**src/rtl/piccolo80_enc_ctrl.sv**
```systemverilog
// Piccolo-80 encryption sequencer: whitening, per-round key/constant selection,
// one round per clock through an external combinational round core.
module piccolo80_enc_ctrl #(
  parameter int ROUNDS = 25
) (
  input  logic        clk,
  input  logic        rst,
  input  logic        start,
  input  logic [79:0] key,
  input  logic [63:0] plaintext,
  output logic        busy,
  output logic        done,
  output logic [63:0] ciphertext,
  output logic [63:0] rc_state,
  output logic [31:0] rc_rk0,
  output logic [4:0]  rc_round,
  input  logic [63:0] rc_result
);

  typedef enum logic {IDLE, RUN} fsm_t;

  localparam logic [4:0] LAST = 5'(ROUNDS - 1);

  fsm_t        fsm;
  logic [79:0] key_q;
  logic [4:0]  ctr;
  logic [2:0]  phase;
  logic [2:0]  phase_nxt;

  // Key word k0 sits in the most significant 16 bits of the key bus.
  function automatic logic [31:0] round_key(input logic [79:0] k, input logic [2:0] ph);
    logic [31:0] rk;
    case (ph)
      3'd0, 3'd2: rk = k[47:16];
      3'd1, 3'd4: rk = k[79:48];
      default:    rk = {k[15:0], k[15:0]};
    endcase
    return rk;
  endfunction

  function automatic logic [63:0] pre_whiten(input logic [63:0] pt, input logic [79:0] k);
    logic [15:0] wk0;
    logic [15:0] wk1;
    wk0 = {k[79:72], k[55:48]};
    wk1 = {k[63:56], k[71:64]};
    return {pt[63:48] ^ wk0, pt[47:32], pt[31:16] ^ wk1, pt[15:0]};
  endfunction

  function automatic logic [63:0] post_whiten(input logic [63:0] t, input logic [79:0] k);
    logic [15:0] wk2;
    logic [15:0] wk3;
    wk2 = {k[15:8], k[23:16]};
    wk3 = {k[31:24], k[7:0]};
    return {t[63:48] ^ wk2, t[47:32], t[31:16] ^ wk3, t[15:0]};
  endfunction

  // The core always applies RP; the final round must not have it.
  function automatic logic [63:0] inv_rp(input logic [63:0] r);
    return {r[15:8], r[39:32], r[63:56], r[23:16], r[47:40], r[7:0], r[31:24], r[55:48]};
  endfunction

  assign phase_nxt = (phase == 3'd4) ? 3'd0 : phase + 3'd1;

  always_ff @(posedge clk or posedge rst) begin
    if (rst) begin
      fsm        <= IDLE;
      busy       <= 1'b0;
      done       <= 1'b0;
      ciphertext <= '0;
      rc_state   <= '0;
      rc_rk0     <= '0;
      rc_round   <= 5'd1;
      ctr        <= '0;
      phase      <= '0;
      key_q      <= '0;
    end else begin
      done <= 1'b0;
      case (fsm)
        IDLE: begin
          if (start) begin
            key_q    <= key;
            rc_state <= pre_whiten(plaintext, key);
            rc_rk0   <= round_key(key, 3'd0);
            rc_round <= 5'd1;
            ctr      <= '0;
            phase    <= '0;
            busy     <= 1'b1;
            fsm      <= RUN;
          end
        end
        RUN: begin
          if (ctr == LAST) begin
            ciphertext <= post_whiten(inv_rp(rc_result), key_q);
            done       <= 1'b1;
            busy       <= 1'b0;
            ctr        <= '0;
            phase      <= '0;
            rc_round   <= 5'd1;
            fsm        <= IDLE;
          end else begin
            rc_state <= rc_result;
            ctr      <= ctr + 5'd1;
            phase    <= phase_nxt;
            rc_round <= ctr + 5'd2;
            rc_rk0   <= round_key(key_q, phase_nxt);
          end
        end
      endcase
    end
  end

endmodule
```
**config.mk**
```make
export PLATFORM = asap7
export DESIGN_NAME = piccolo80_enc_ctrl
export DESIGN_NICKNAME = d
export VERILOG_FILES = /design/src/rtl/piccolo80_enc_ctrl.sv
export SDC_FILE = /design/constraint.sdc
export NUM_CORES = 1
export LEC_CHECK = 0
export CAP_MARGIN = 20
export CORE_MARGIN = 1
export CORE_UTILIZATION = 45
export CORNER = BC
export CTS_CLUSTER_DIAMETER = 10
export DETAILED_ROUTE_END_ITERATION = 8
export DONT_BUFFER_PORTS = 1
export GPL_TIMING_DRIVEN = 0
export HOLD_SLACK_MARGIN = 5.0
export PLACE_DENSITY_LB_ADDON = 0.15
export SYNTH_ARGS = -nofsm -noshare
export SYNTH_HDL_FRONTEND = slang
export SYNTH_SLANG_ARGS = --single-unit
```
**constraint.sdc**
```tcl
# times in ps, capacitances in fF
create_clock -name clk -period 1550 [get_ports clk]
set_input_delay 77.5 -clock clk [delete_from_list [all_inputs] [get_ports clk]]
set_output_delay 77.5 -clock clk [all_outputs]
set_load 2 [all_outputs]
```
==> qor.txt, run 1 <==
post-synth cell types -> 32
CP Max Fanout -> 10
worst reg-to-reg path cell count -> 6
Static Leak -> 119 nW
Antenna Nets Post-Route -> 0
status -> completed
clock slew at reported path FFs -> 12 ps
global-route wire length before repair -> 8080 um
Main synth FF type -> DFFASRHQNx1
final hold viol count -> 0
Max Transition Viols Final -> 0
syn avg cell area -> 0.145 sq um
synthesized area -> 199 sq um
Synth Register Bits -> 256
vias in the first global route -> 13.0k
Worst R2R Start -> ctr[3]$_DFFE_PP0P_
CTS root buf -> BUFx4
Adder-Cell Fraction of Synth Area -> 0%
fin crit share -> 15.7%
layout cell share with drive strength beyond 1 -> 37.7%
clock latency on the worst-skew pair -> 78 ps
Ant. Diodes -> 0
Synth area leader -> DFFASRHQNx1
WP data arrival -> 307 ps
dpl ws -> 1309 ps
WP data required -> 1613 ps
Syn. warnings -> 1
sequential fraction of the synthesis area -> 48.7%
Area after DPL -> 216 sq um
Die W -> 23.0 um
vias after detailed routing -> 14.5k
Yosys top cell area share -> 48.7%
Design Area, Final -> 230 sq um
nets -> 1,957
xor/xnor share of the synthesized area -> 5.48%
min-delay worst type -> input pin to async pin
largest net degree at the start of global routing -> 59
DRC Markers -> 0
P&R area growth vs syn -> 15.6%
die height -> 23.0 um
CP endpoint kind -> register
Util after Layout -> 52.7%
Final min period -> 244 ps
Post-DP HPWL -> 4450 um
final setup fails -> 0
post_cts resized -> 0
largest family of logic cells by synthesized area -> compound AO/OA/AOI/OAI gates
Max Cap Violations -> 0
Async SR Flop Fraction -> 100%
drt wl/cell -> 2.92 um
Area contributors post-synth -> DFFASRHQNx1 49%, OA21x2 10%, NAND2x1 4.8%
RR Endpoint -> ciphertext[34]$_DFFE_PP0P_
R2R setup slack -> 1306 ps
port bufs -> 0
Overflow after GRT -> 0
clk_skew -> 6.38 ps
Starting Density -> 45.6%
routability cong. -> 0.609
Die ar. -> 531 sq um
wirelength, routed -> 5620 um
Worst Setup Start Kind -> register
Post-Syn Instances -> 1,374
initial DRC count -> 394
CTS Buf Count -> 30
Pwr per Cell Area -> 4970 nW/um^2
# IOs -> 378
Sum Neg Setup Slack -> 0 ps
worst setup margin -> 1306 ps
RSZ-0062 raised after global routing -> false
Max IR drop VDD -> 1400 uV
All-Layer GR Usage -> 12.4%
simple-gate share of the synthesized area -> 15.8%
Clock H-tree levels -> 1
commonest cells after routing, fill and taps aside -> 256 x DFFASRHQNx1, 256 x TIEHIx1, 200 x OA21x2, 174 x INVx1, 167 x BUFx2
Crit Path Class -> register to register
worst-margin pin slew -> 138 ps
Compound-Gate Fraction of Synth Area -> 22.3%
FP Rows -> 77
normalized max-slew margin -> 56.9%
Max Freq -> 4.10 GHz
CTS tree -> done
core area -> 437 sq um
Avg Vias per Cell -> 7.54
clk sinks -> 256
Max Root-Sink Buffers -> 3
first drt pass iteration count -> 4
[critical path: stages (launching register included)]
cell and delay [ps]:
DFFASRHQNx1 59, INVx1 18, AND5x2 39, NAND2x1 30, INVx2 22, BUFx2 28
OA21x2 21
[metrics by stage]
step / std cells / hold slack, ps / power (mW)
4_1_cts: 1923 / 8.65 / 1.15
5_1_grt: 1923 / 5.19 / 1.18
6_report: 1923 / 9.95 / 1.15
3_3_place_gp: 1783 / 38.3 / 0.923
3_5_place_dp: 1787 / 38.8 / 0.919
2_1_floorplan: 1629 / 37.3 / 0.856
[cells in the mapped netlist (8+ instances only)]
library cell    n
OA21x2        200
XOR2x2         34
AND2x2         87
AND3x1         35
OR3x1          77
XNOR2x2        34
INVx1         175
BUFx3          17
BUFx2          74
DFFASRHQNx1   256
OAI22x1        26
OA211x2        28
AOI21x1        35
OR2x2          34
NOR2x1          8
NAND2x1       109
AO21x1        107
[kinds of logic (layout without fill, tap and decap cells)]
| kind of cell | after synthesis | after routing |
|---|---|---|
| AO/OA/AOI/OAI | 420 | 420 |
| AND/OR/NAND/NOR | 355 | 355 |
| buffers and inverters | 274 | 414 |
| flip-flops | 256 | 256 |
| XOR/XNOR | 68 | 68 |
| other | 1 | 256 |
[per-layer routing]
metal  share of wire (%)  wire, um  up-vias  GRT usage (%)
M5                   5.0       283        0           3.42
M6                     0         0        0              0
M4                    14       791      240           5.64
M3                    46      2590     1175           24.0
M1                     -         -     4978              -
M7                     0         0        -              0
M2                    35      1950     8105           28.1
[registers in the layout, summed over array words and instances, names as in the netlist]
name        cells
done            1
ciphertext     64
busy            1
ctr             5
rc_state       64
key_q          80
rc_rk0         32
fsm             1
phase           3
rc_round        5
[repair_timing]
item	in CTS	in global routing
hold endpoints to repair	113	0
setup buffers	0	0
hold buffers	81	0
[how the worst max path moves through the flow]
stage | start | end | slack, ps
3_3_place_gp | rst | rc_round[0]$_DFFE_PP1P_ | 649
3_5_place_dp | start | rc_state[52]$_DFFE_PP0P_ | 1309
5_1_grt | ctr[3]$_DFFE_PP0P_ | ciphertext[34]$_DFFE_PP0P_ | 1303
6_report | ctr[3]$_DFFE_PP0P_ | ciphertext[34]$_DFFE_PP0P_ | 1306
4_1_cts | ctr[3]$_DFFE_PP0P_ | rc_rk0[17]$_DFFE_PP0P_ | 1312
2_1_floorplan | rst | rc_round[0]$_DFFE_PP1P_ | 811
[power by group]
group / leakage [nW] / total (mW) / internal [mW] / switching [mW]
clock network: 6.96 / 0.224 / 0.132 / 0.0912
logic: 81.2 / 0.506 / 0.255 / 0.250
registers: 31.0 / 0.416 / 0.357 / 0.0591
total: 119 / 1.15 / 0.745 / 0.400
[layout make-up]
type / count / area (sq um)
fill: 2343 / 206
tie: 256 / 11.2
sequential: 256 / 97.0
clock inverter: 1 / 0.0729
inverter: 178 / 7.86
buffer: 96 / 7.55
timing repair buffer: 85 / 7.19
clock buffer: 54 / 8.18
multi-input combinational: 843 / 86.7
tap: 154 / 4.49
No activity file was read; power rests on OpenSTA's default activity.
==> run 2: changes to the inputs <==
Clock period 1550 ps to 220 ps, I/O delays scaled along.
==> run 2 against run 1 <==
  * The run now ends with negative hold slack, negative setup slack unresolved
  * Critical path depth is 4 higher
  * Core utilization is 12 points higher
  * Wire length is 16% higher
  * Clock skew is 0.78 ps higher
  * Combinational power grew to 8.2 times the previous value
  * First-iteration DRC count is 17% lower
  * Register-to-register slack worse by 1300 ps
  * Power grew to 7.5 times the previous value
  * Global-route usage is 0.71 points higher
  * Die area stayed put
  * Via count is 26% higher
  * Largest cell class unchanged
==> qor.txt, run 2 (same netlist as run 1, synthesis figures left out) <==
DRC Markers -> 0 (unchanged)
first drt pass iteration count -> 4 (unchanged)
Max IR drop VDD -> 9520 uV (+580%)
Die W -> 23.0 um (unchanged)
Final Power -> 8.58 mW (+650%)
RR Endpoint -> rc_rk0[15]$_DFFE_PP0P_
Die ar. -> 531 sq um (unchanged)
Pwr per Cell Area -> 30,200 nW/um^2 (+510%)
FP Rows -> 77 (unchanged)
CP Max Fanout -> 85 (+75)
failing checks -> negative hold slack, negative setup slack
CTS tree -> done
drt wl/cell -> 2.46 um (-16%)
dpl ws -> -12.2 ps (-1321 ps)
Worst path slowest cell -> BUFx2
Worst R2R Start -> phase[1]$_DFFE_PP0P_
Crit path largest cell delay -> 41 ps (-18 ps)
CP endpoint kind -> async pin
fin crit share -> 100%
R2R setup slack -> 4 ps (-1303 ps)
internal power -> 5.58 mW (+650%)
combinational fraction of design power -> 48.1% (+3.9 points)
Crit. Startpoint -> rst
Register Area -> 97.0 sq um (unchanged)
hold slack -> -28.4 ps (-38.4 ps)
Cell Chain, Critical Path -> BUFx2, BUFx2, BUFx2, BUFx2, INVx5, BUFx2, BUFx2, BUFx16f, BUFx16f, BUFx16f
Starting Density -> 45.6% (unchanged)
wirelength, routed -> 6540 um (+16%)
Top reg by flops -> key_q
min-delay worst type -> input pin to register
core area -> 437 sq um (unchanged)
clock latency on the worst-skew pair -> 79 ps (about the same)
worst hold path startpoint -> key[5]
clk sinks -> 256 (unchanged)
status -> complete, but fails checks
RSZ-0062 raised after global routing -> true
commonest cells after routing, fill and taps aside -> 889 x BUFx2, 256 x DFFASRHQNx1, 256 x TIEHIx1, 200 x OA21x2, 174 x INVx1
nets -> 2,698 (+38%)
vias after detailed routing -> 18.2k (+26%)
clock slew at reported path FFs -> 13 ps (about the same)
largest registers -> key_q: 80 flops, ciphertext: 64 flops, rc_state: 64 flops
Crit Path Class -> input pin to async pin
Clock power frac -> 17.7% (-1.8 points)
Net Sw Power -> 3.00 mW (+650%)
most frequent CP cell -> BUFx2
Worst Setup Start Kind -> input pin
CTS root buf -> BUFx4
Static Leak -> 156 nW (+31%)
Avg Vias per Cell -> 6.84 (-9.3%)
Util after Layout -> 65.1% (+12 points)
layout cell share with drive strength beyond 1 -> 56.1% (+18 points)
largest net degree at the start of global routing -> 86 (+46%)
# IOs -> 378 (unchanged)
commonest non-fill, non-tap cell in the layout -> BUFx2
Max Transition Viols Final -> 0 (unchanged)
Ant. Diodes -> 0 (unchanged)
global-route wire length before repair -> 8640 um (+6.9%)
Fillers -> 2,088 (-11%)
WP data required -> 314 ps (-1298 ps)
Post-DP HPWL -> 4400 um (-1.0%)
multi-input gate area in the final layout -> 86.8 sq um (+0.13%)
P&R area growth vs syn -> 42.7%
initial DRC count -> 327 (-17%)
Hold EP -> key_q[5]$_DFFE_PP0P_
Flop pwr share -> 34.2% (-2.1 points)
worst-margin pin slew -> 187 ps (+48.5 ps)
Overflow after GRT -> 0 (unchanged)
WP data arrival -> 315 ps (+9 ps)
final hold viol count -> 115 (+115)
Worst Path Buf+Inv -> 10 (+7)
Final min period -> 221 ps
Max Root-Sink Buffers -> 3 (unchanged)
max reg flops -> 80 (unchanged)
vias in the first global route -> 14.6k (+12%)
port bufs -> 0 (unchanged)
final setup fails -> 6 (+6)
Switching Share -> 35.0% (+0.043 points)
Max Freq -> 4.52 GHz
CTS Buf Count -> 31 (+3.3%)
die height -> 23.0 um (unchanged)
Hold Crit Depth -> 4
worst reg-to-reg path cell count -> 6 (unchanged)
Antenna Nets Post-Route -> 0 (unchanged)
Sum Neg Setup Slack -> -5.19 ps (-5.19 ps)
Clock H-tree levels -> 1 (unchanged)
normalized max-slew margin -> 41.7% (-15 points)
Max Cap Violations -> 0 (unchanged)
cell family with most CP delay -> buffers and inverters
All-Layer GR Usage -> 13.1% (+0.71 points)
worst setup margin -> -1.01 ps (-1307 ps)
routability cong. -> 0.599 (-1.6%)
clk_skew -> 7.16 ps (+0.775 ps)
==> run 2: area by class of cell <==
class | count | share of cell area [%]
sequential | 256 | 34.1
buffer | 96 | 2.78
timing repair buffer | 825 | 21.5
inverter | 178 | 2.78
clock buffer | 51 | 2.72
clock inverter | 1 | 0.0359
tie | 256 | 3.94
tap | 154 | 1.58
multi-input combinational | 843 | 30.6
==> run 2: power by group through the flow <==
stage / clock network (mW) / registers [mW] / logic [mW]
after detailed placement: 0 / 2.96 / 3.51
after global routing: 1.60 / 2.96 / 4.27
final: 1.52 / 2.93 / 4.13
after global placement: 0 / 2.97 / 3.48
after CTS: 1.53 / 2.92 / 3.76
after floorplan: 0 / 2.89 / 3.10
==> run 2: worst register-to-register path, stage delays in order, from the launching register on <==
cell and delay, ps:
DFFASRHQNx1 52, INVx1 21, OR3x1 34, BUFx2 29, OA21x2 22, OA211x2 28, OAI22x1 11
==> run 2: worst max-delay path by stage <==
stage,endpoint,slack [ps],depth (start not counted)
floorplan,rc_state[0]$_DFFE_PP0P_,17,7
global placement,rc_round[0]$_DFFE_PP1P_,-26,1
detailed placement,ciphertext[44]$_DFFE_PP0P_,-12,6
CTS,rc_rk0[11]$_DFFE_PP0P_,1,6
global route,rc_state[53]$_DFFE_PP0P_,-2,7
finish,key_q[51]$_DFFE_PP0P_,-1,10
==> run 2: what timing repair did <==
| action | 4_1_cts | 5_1_grt |
|---|---|---|
| hold endpoints to repair | 424 | 226 |
| hold buffers | 371 | 446 |
| endpoints found under the setup margin | 103 | 80 |
| setup buffers | 3 | 2 |
| gates cloned | 0 | 0 |
| pin swaps | 0 | 3 |
| gates resized for setup | 3 | 18 |
==> run 2: through the flow <==
stage / area [sq um] / hold slack [ps] / instances
6_report: 284 / -28.4 / 2660
5_1_grt: 284 / -34.8 / 2660
4_1_cts: 251 / -55.6 / 2212
3_5_place_dp: 216 / 2.63 / 1786
3_3_place_gp: 215 / 15.2 / 1783
2_1_floorplan: 210 / 14.6 / 1629
==> run 2: layer usage <==
metal  vias to the layer above  global-route usage (%)  wire [um]
M6                           0                       0          0
M4                         247                    5.77        966
M7                           -                       0          0
M3                        1669                    26.6       3230
M5                           0                    2.92        231
M1                        6456                       -          -
M2                        9823                    29.0       2110
==> run 3: changes to the inputs <==
Settings changed: CTS_BUF_LIST set to BUFx16f_ASAP7_75t_R.
==> run 3 against run 2 <==
  * Largest cell class unchanged
  * The flow now finishes without violations
  * Global-route usage decreased by 0.13 points
  * Sequential share of layout area grew 1.1 points
  * Critical path type is now register to register
  * Final cell count shrank 4.9%
  * Wire length decreased by 3.7%
  * Via count fell by 3.9%
  * Worst setup slack better by 2.5 ps
  * Fmax increased by 1.1%
  * Sequential power about the same
  * Non-clock buffer count is 108 lower
  * Combinational power shrank 1%
  * Core utilization fell by 2.0 points
==> qor.txt, run 3 (same netlist as run 1, synthesis figures left out) <==
status -> completed
P&R area growth vs syn -> 38.3%
Antenna Nets Post-Route -> 0 (unchanged)
max reg flops -> 80 (unchanged)
Crit Path Class -> register to register
All-Layer GR Usage -> 13.0% (-0.13 points)
normalized max-slew margin -> 48.5% (+6.8 points)
core area -> 437 sq um (unchanged)
worst reg-to-reg path cell count -> 7 (+1)
Die ar. -> 531 sq um (unchanged)
Die W -> 23.0 um (unchanged)
Top reg by flops -> key_q
final setup fails -> 0 (-6)
fin crit share -> 99.3% (-1.1 points)
Overflow after GRT -> 0 (unchanged)
RSZ-0062 raised after global routing -> false
Max Cap Violations -> 0 (unchanged)
vias after detailed routing -> 17.5k (-3.9%)
Layout Cells excl Fill -> 2,530 (-4.9%)
# IOs -> 378 (unchanged)
layout cell share with drive strength beyond 1 -> 53.5% (-2.5 points)
Max Freq -> 4.58 GHz (+1.1%)
most frequent CP cell -> BUFx2
clock slew at reported path FFs -> 15 ps (+2 ps)
drt wl/cell -> 2.49 um (+1.2%)
initial DRC count -> 366 (+12%)
Max Root-Sink Buffers -> 3 (unchanged)
Hold Crit Depth -> 6 (+2)
WP data required -> 263 ps (-51 ps)
Starting Density -> 45.6% (unchanged)
FP Rows -> 77 (unchanged)
clk_skew -> 6.79 ps (-0.371 ps)
min-delay worst type -> input pin to register
global-route wire length before repair -> 8520 um (-1.4%)
CTS root buf -> BUFx16f
CP Max Fanout -> 10 (-88%)
CTS tree -> done
Worst Setup Start Kind -> register
Static Leak -> 150 nW (-4.1%)
final hold viol count -> 0 (-100%)
Pwr per Cell Area -> 30,800 nW/um^2 (+1.9%)
DRC Markers -> 0 (unchanged)
commonest cells after routing, fill and taps aside -> 773 x BUFx2, 256 x DFFASRHQNx1, 256 x TIEHIx1, 200 x OA21x2, 177 x INVx1
port bufs -> 0 (unchanged)
Max IR drop VDD -> 13,600 uV (+43%)
Final min period -> 219 ps (-2.45 ps)
worst setup margin -> 1.45 ps (+2.45 ps)
routability cong. -> 0.599 (unchanged)
first drt pass iteration count -> 4 (unchanged)
CTS Buf Count -> 17 (-45%)
cell family with most CP delay -> buffers and inverters
CP endpoint kind -> register
worst-margin pin slew -> 165 ps (-21.9 ps)
dpl cells -> 1,786 (unchanged)
hold slack -> 4.99 ps (+33.4 ps)
nets -> 2,576 (-4.5%)
WP data arrival -> 262 ps (-53 ps)
Crit path largest cell delay -> 40 ps (-2 ps)
largest registers -> key_q: 80 flops, ciphertext: 64 flops, rc_state: 64 flops
dpl ws -> -12.2 ps (unchanged)
commonest non-fill, non-tap cell in the layout -> BUFx2
wirelength, routed -> 6300 um (-3.7%)
Util after Layout -> 63.1% (-2.0 points)
Avg Vias per Cell -> 6.91 (+1.1%)
Design Area, Final -> 275 sq um (-3.1%)
Max Transition Viols Final -> 0 (unchanged)
Ant. Diodes -> 0 (unchanged)
Post-DP HPWL -> 4400 um (unchanged)
clk sinks -> 256 (unchanged)
die height -> 23.0 um (unchanged)
cell count along the critical path -> 7 (-3)
Clock H-tree levels -> 1 (unchanged)
clock latency on the worst-skew pair -> 58 ps (-21 ps)
Worst Path Buf+Inv -> 5 (-5)
Cell Chain, Critical Path -> BUFx3, BUFx2, BUFx2, BUFx2, OR3x1, BUFx2, OA21x2
largest net degree at the start of global routing -> 86 (unchanged)
Area after DPL -> 216 sq um (unchanged)
vias in the first global route -> 14.3k (-1.9%)
Worst path slowest cell -> DFFASRHQNx1
run 3: changes by cell type in the layout (fill, tap and decap cells not counted), moves of 3 or more:
cell and change:
BUFx16f +17, BUFx2 -116, BUFx4 -3, BUFx8 -37, INVx1 +3, INVx2 +4
run 3: per-layer routing:
layer / GRT usage, % / wire length (um) / vias up
M4: 6.03 / 889 / 222
M1: - / - / 6204
M2: 28.5 / 2050 / 9531
M5: 2.71 / 225 / 2
M6: 0 / 0 / 0
M7: 0 / 0 / -
M3: 26.4 / 3130 / 1531
run 3: where the power goes:
part / switching [mW] / total, mW / internal, mW
registers: 0.413 / 2.93 / 2.51
clock network: 0.719 / 1.46 / 0.743
logic: 1.93 / 4.08 / 2.15
run 3: what timing repair did:
item | 4_1_cts | 5_1_grt
gates resized for setup | 7 | 10
pin swaps | 1 | 2
hold buffers | 365 | 344
setup buffers | 4 | 1
hold endpoints to repair | 358 | 177
endpoints found under the setup margin | 95 | 41
run 3: per-stage QoR:
stage,setup TNS (ps),total power [mW]
after floorplan,0,6.00
after global placement,-586,6.46
after detailed placement,-642,6.47
after CTS,0,8.21
after global routing,0,8.69
final,0,8.47
run 3: tightest hold or removal path: cells and delay by family:
| family | cells | cell delay (ps) |
|---|---|---|
| AOI/OAI and AO/OA | 2 | 15 |
| buffers and inverters | 4 | 49 |
run 3: worst paths after layout:
path	from	endpoint	slack, ps
setup reg to reg	fsm$_DFF_PP0_	ciphertext[15]$_DFFE_PP0P_	1
hold / removal	key[34]	rc_rk0[18]$_DFFE_PP0P_	5
max in group asynchronous	rst	rc_state[28]$_DFFE_PP0P_	14
setup / recovery	fsm$_DFF_PP0_	ciphertext[15]$_DFFE_PP0P_	1
min in group asynchronous	rst	rc_state[10]$_DFFE_PP0P_	11
hold reg to reg	rc_rk0[9]$_DFFE_PP0P_	rc_rk0[9]$_DFFE_PP0P_	39
run 3: cell type report:
class / count / area, sq um
Fill cell: 2191 / 161
Sequential cell: 256 / 97.0
Multi-Input combinational cell: 843 / 86.8
Timing Repair Buffer: 717 / 53.1
Tie cell: 256 / 11.2
Inverter: 178 / 7.89
Buffer: 96 / 7.84
Clock buffer: 17 / 5.45
Tap cell: 154 / 4.49
Clock inverter: 13 / 1.49
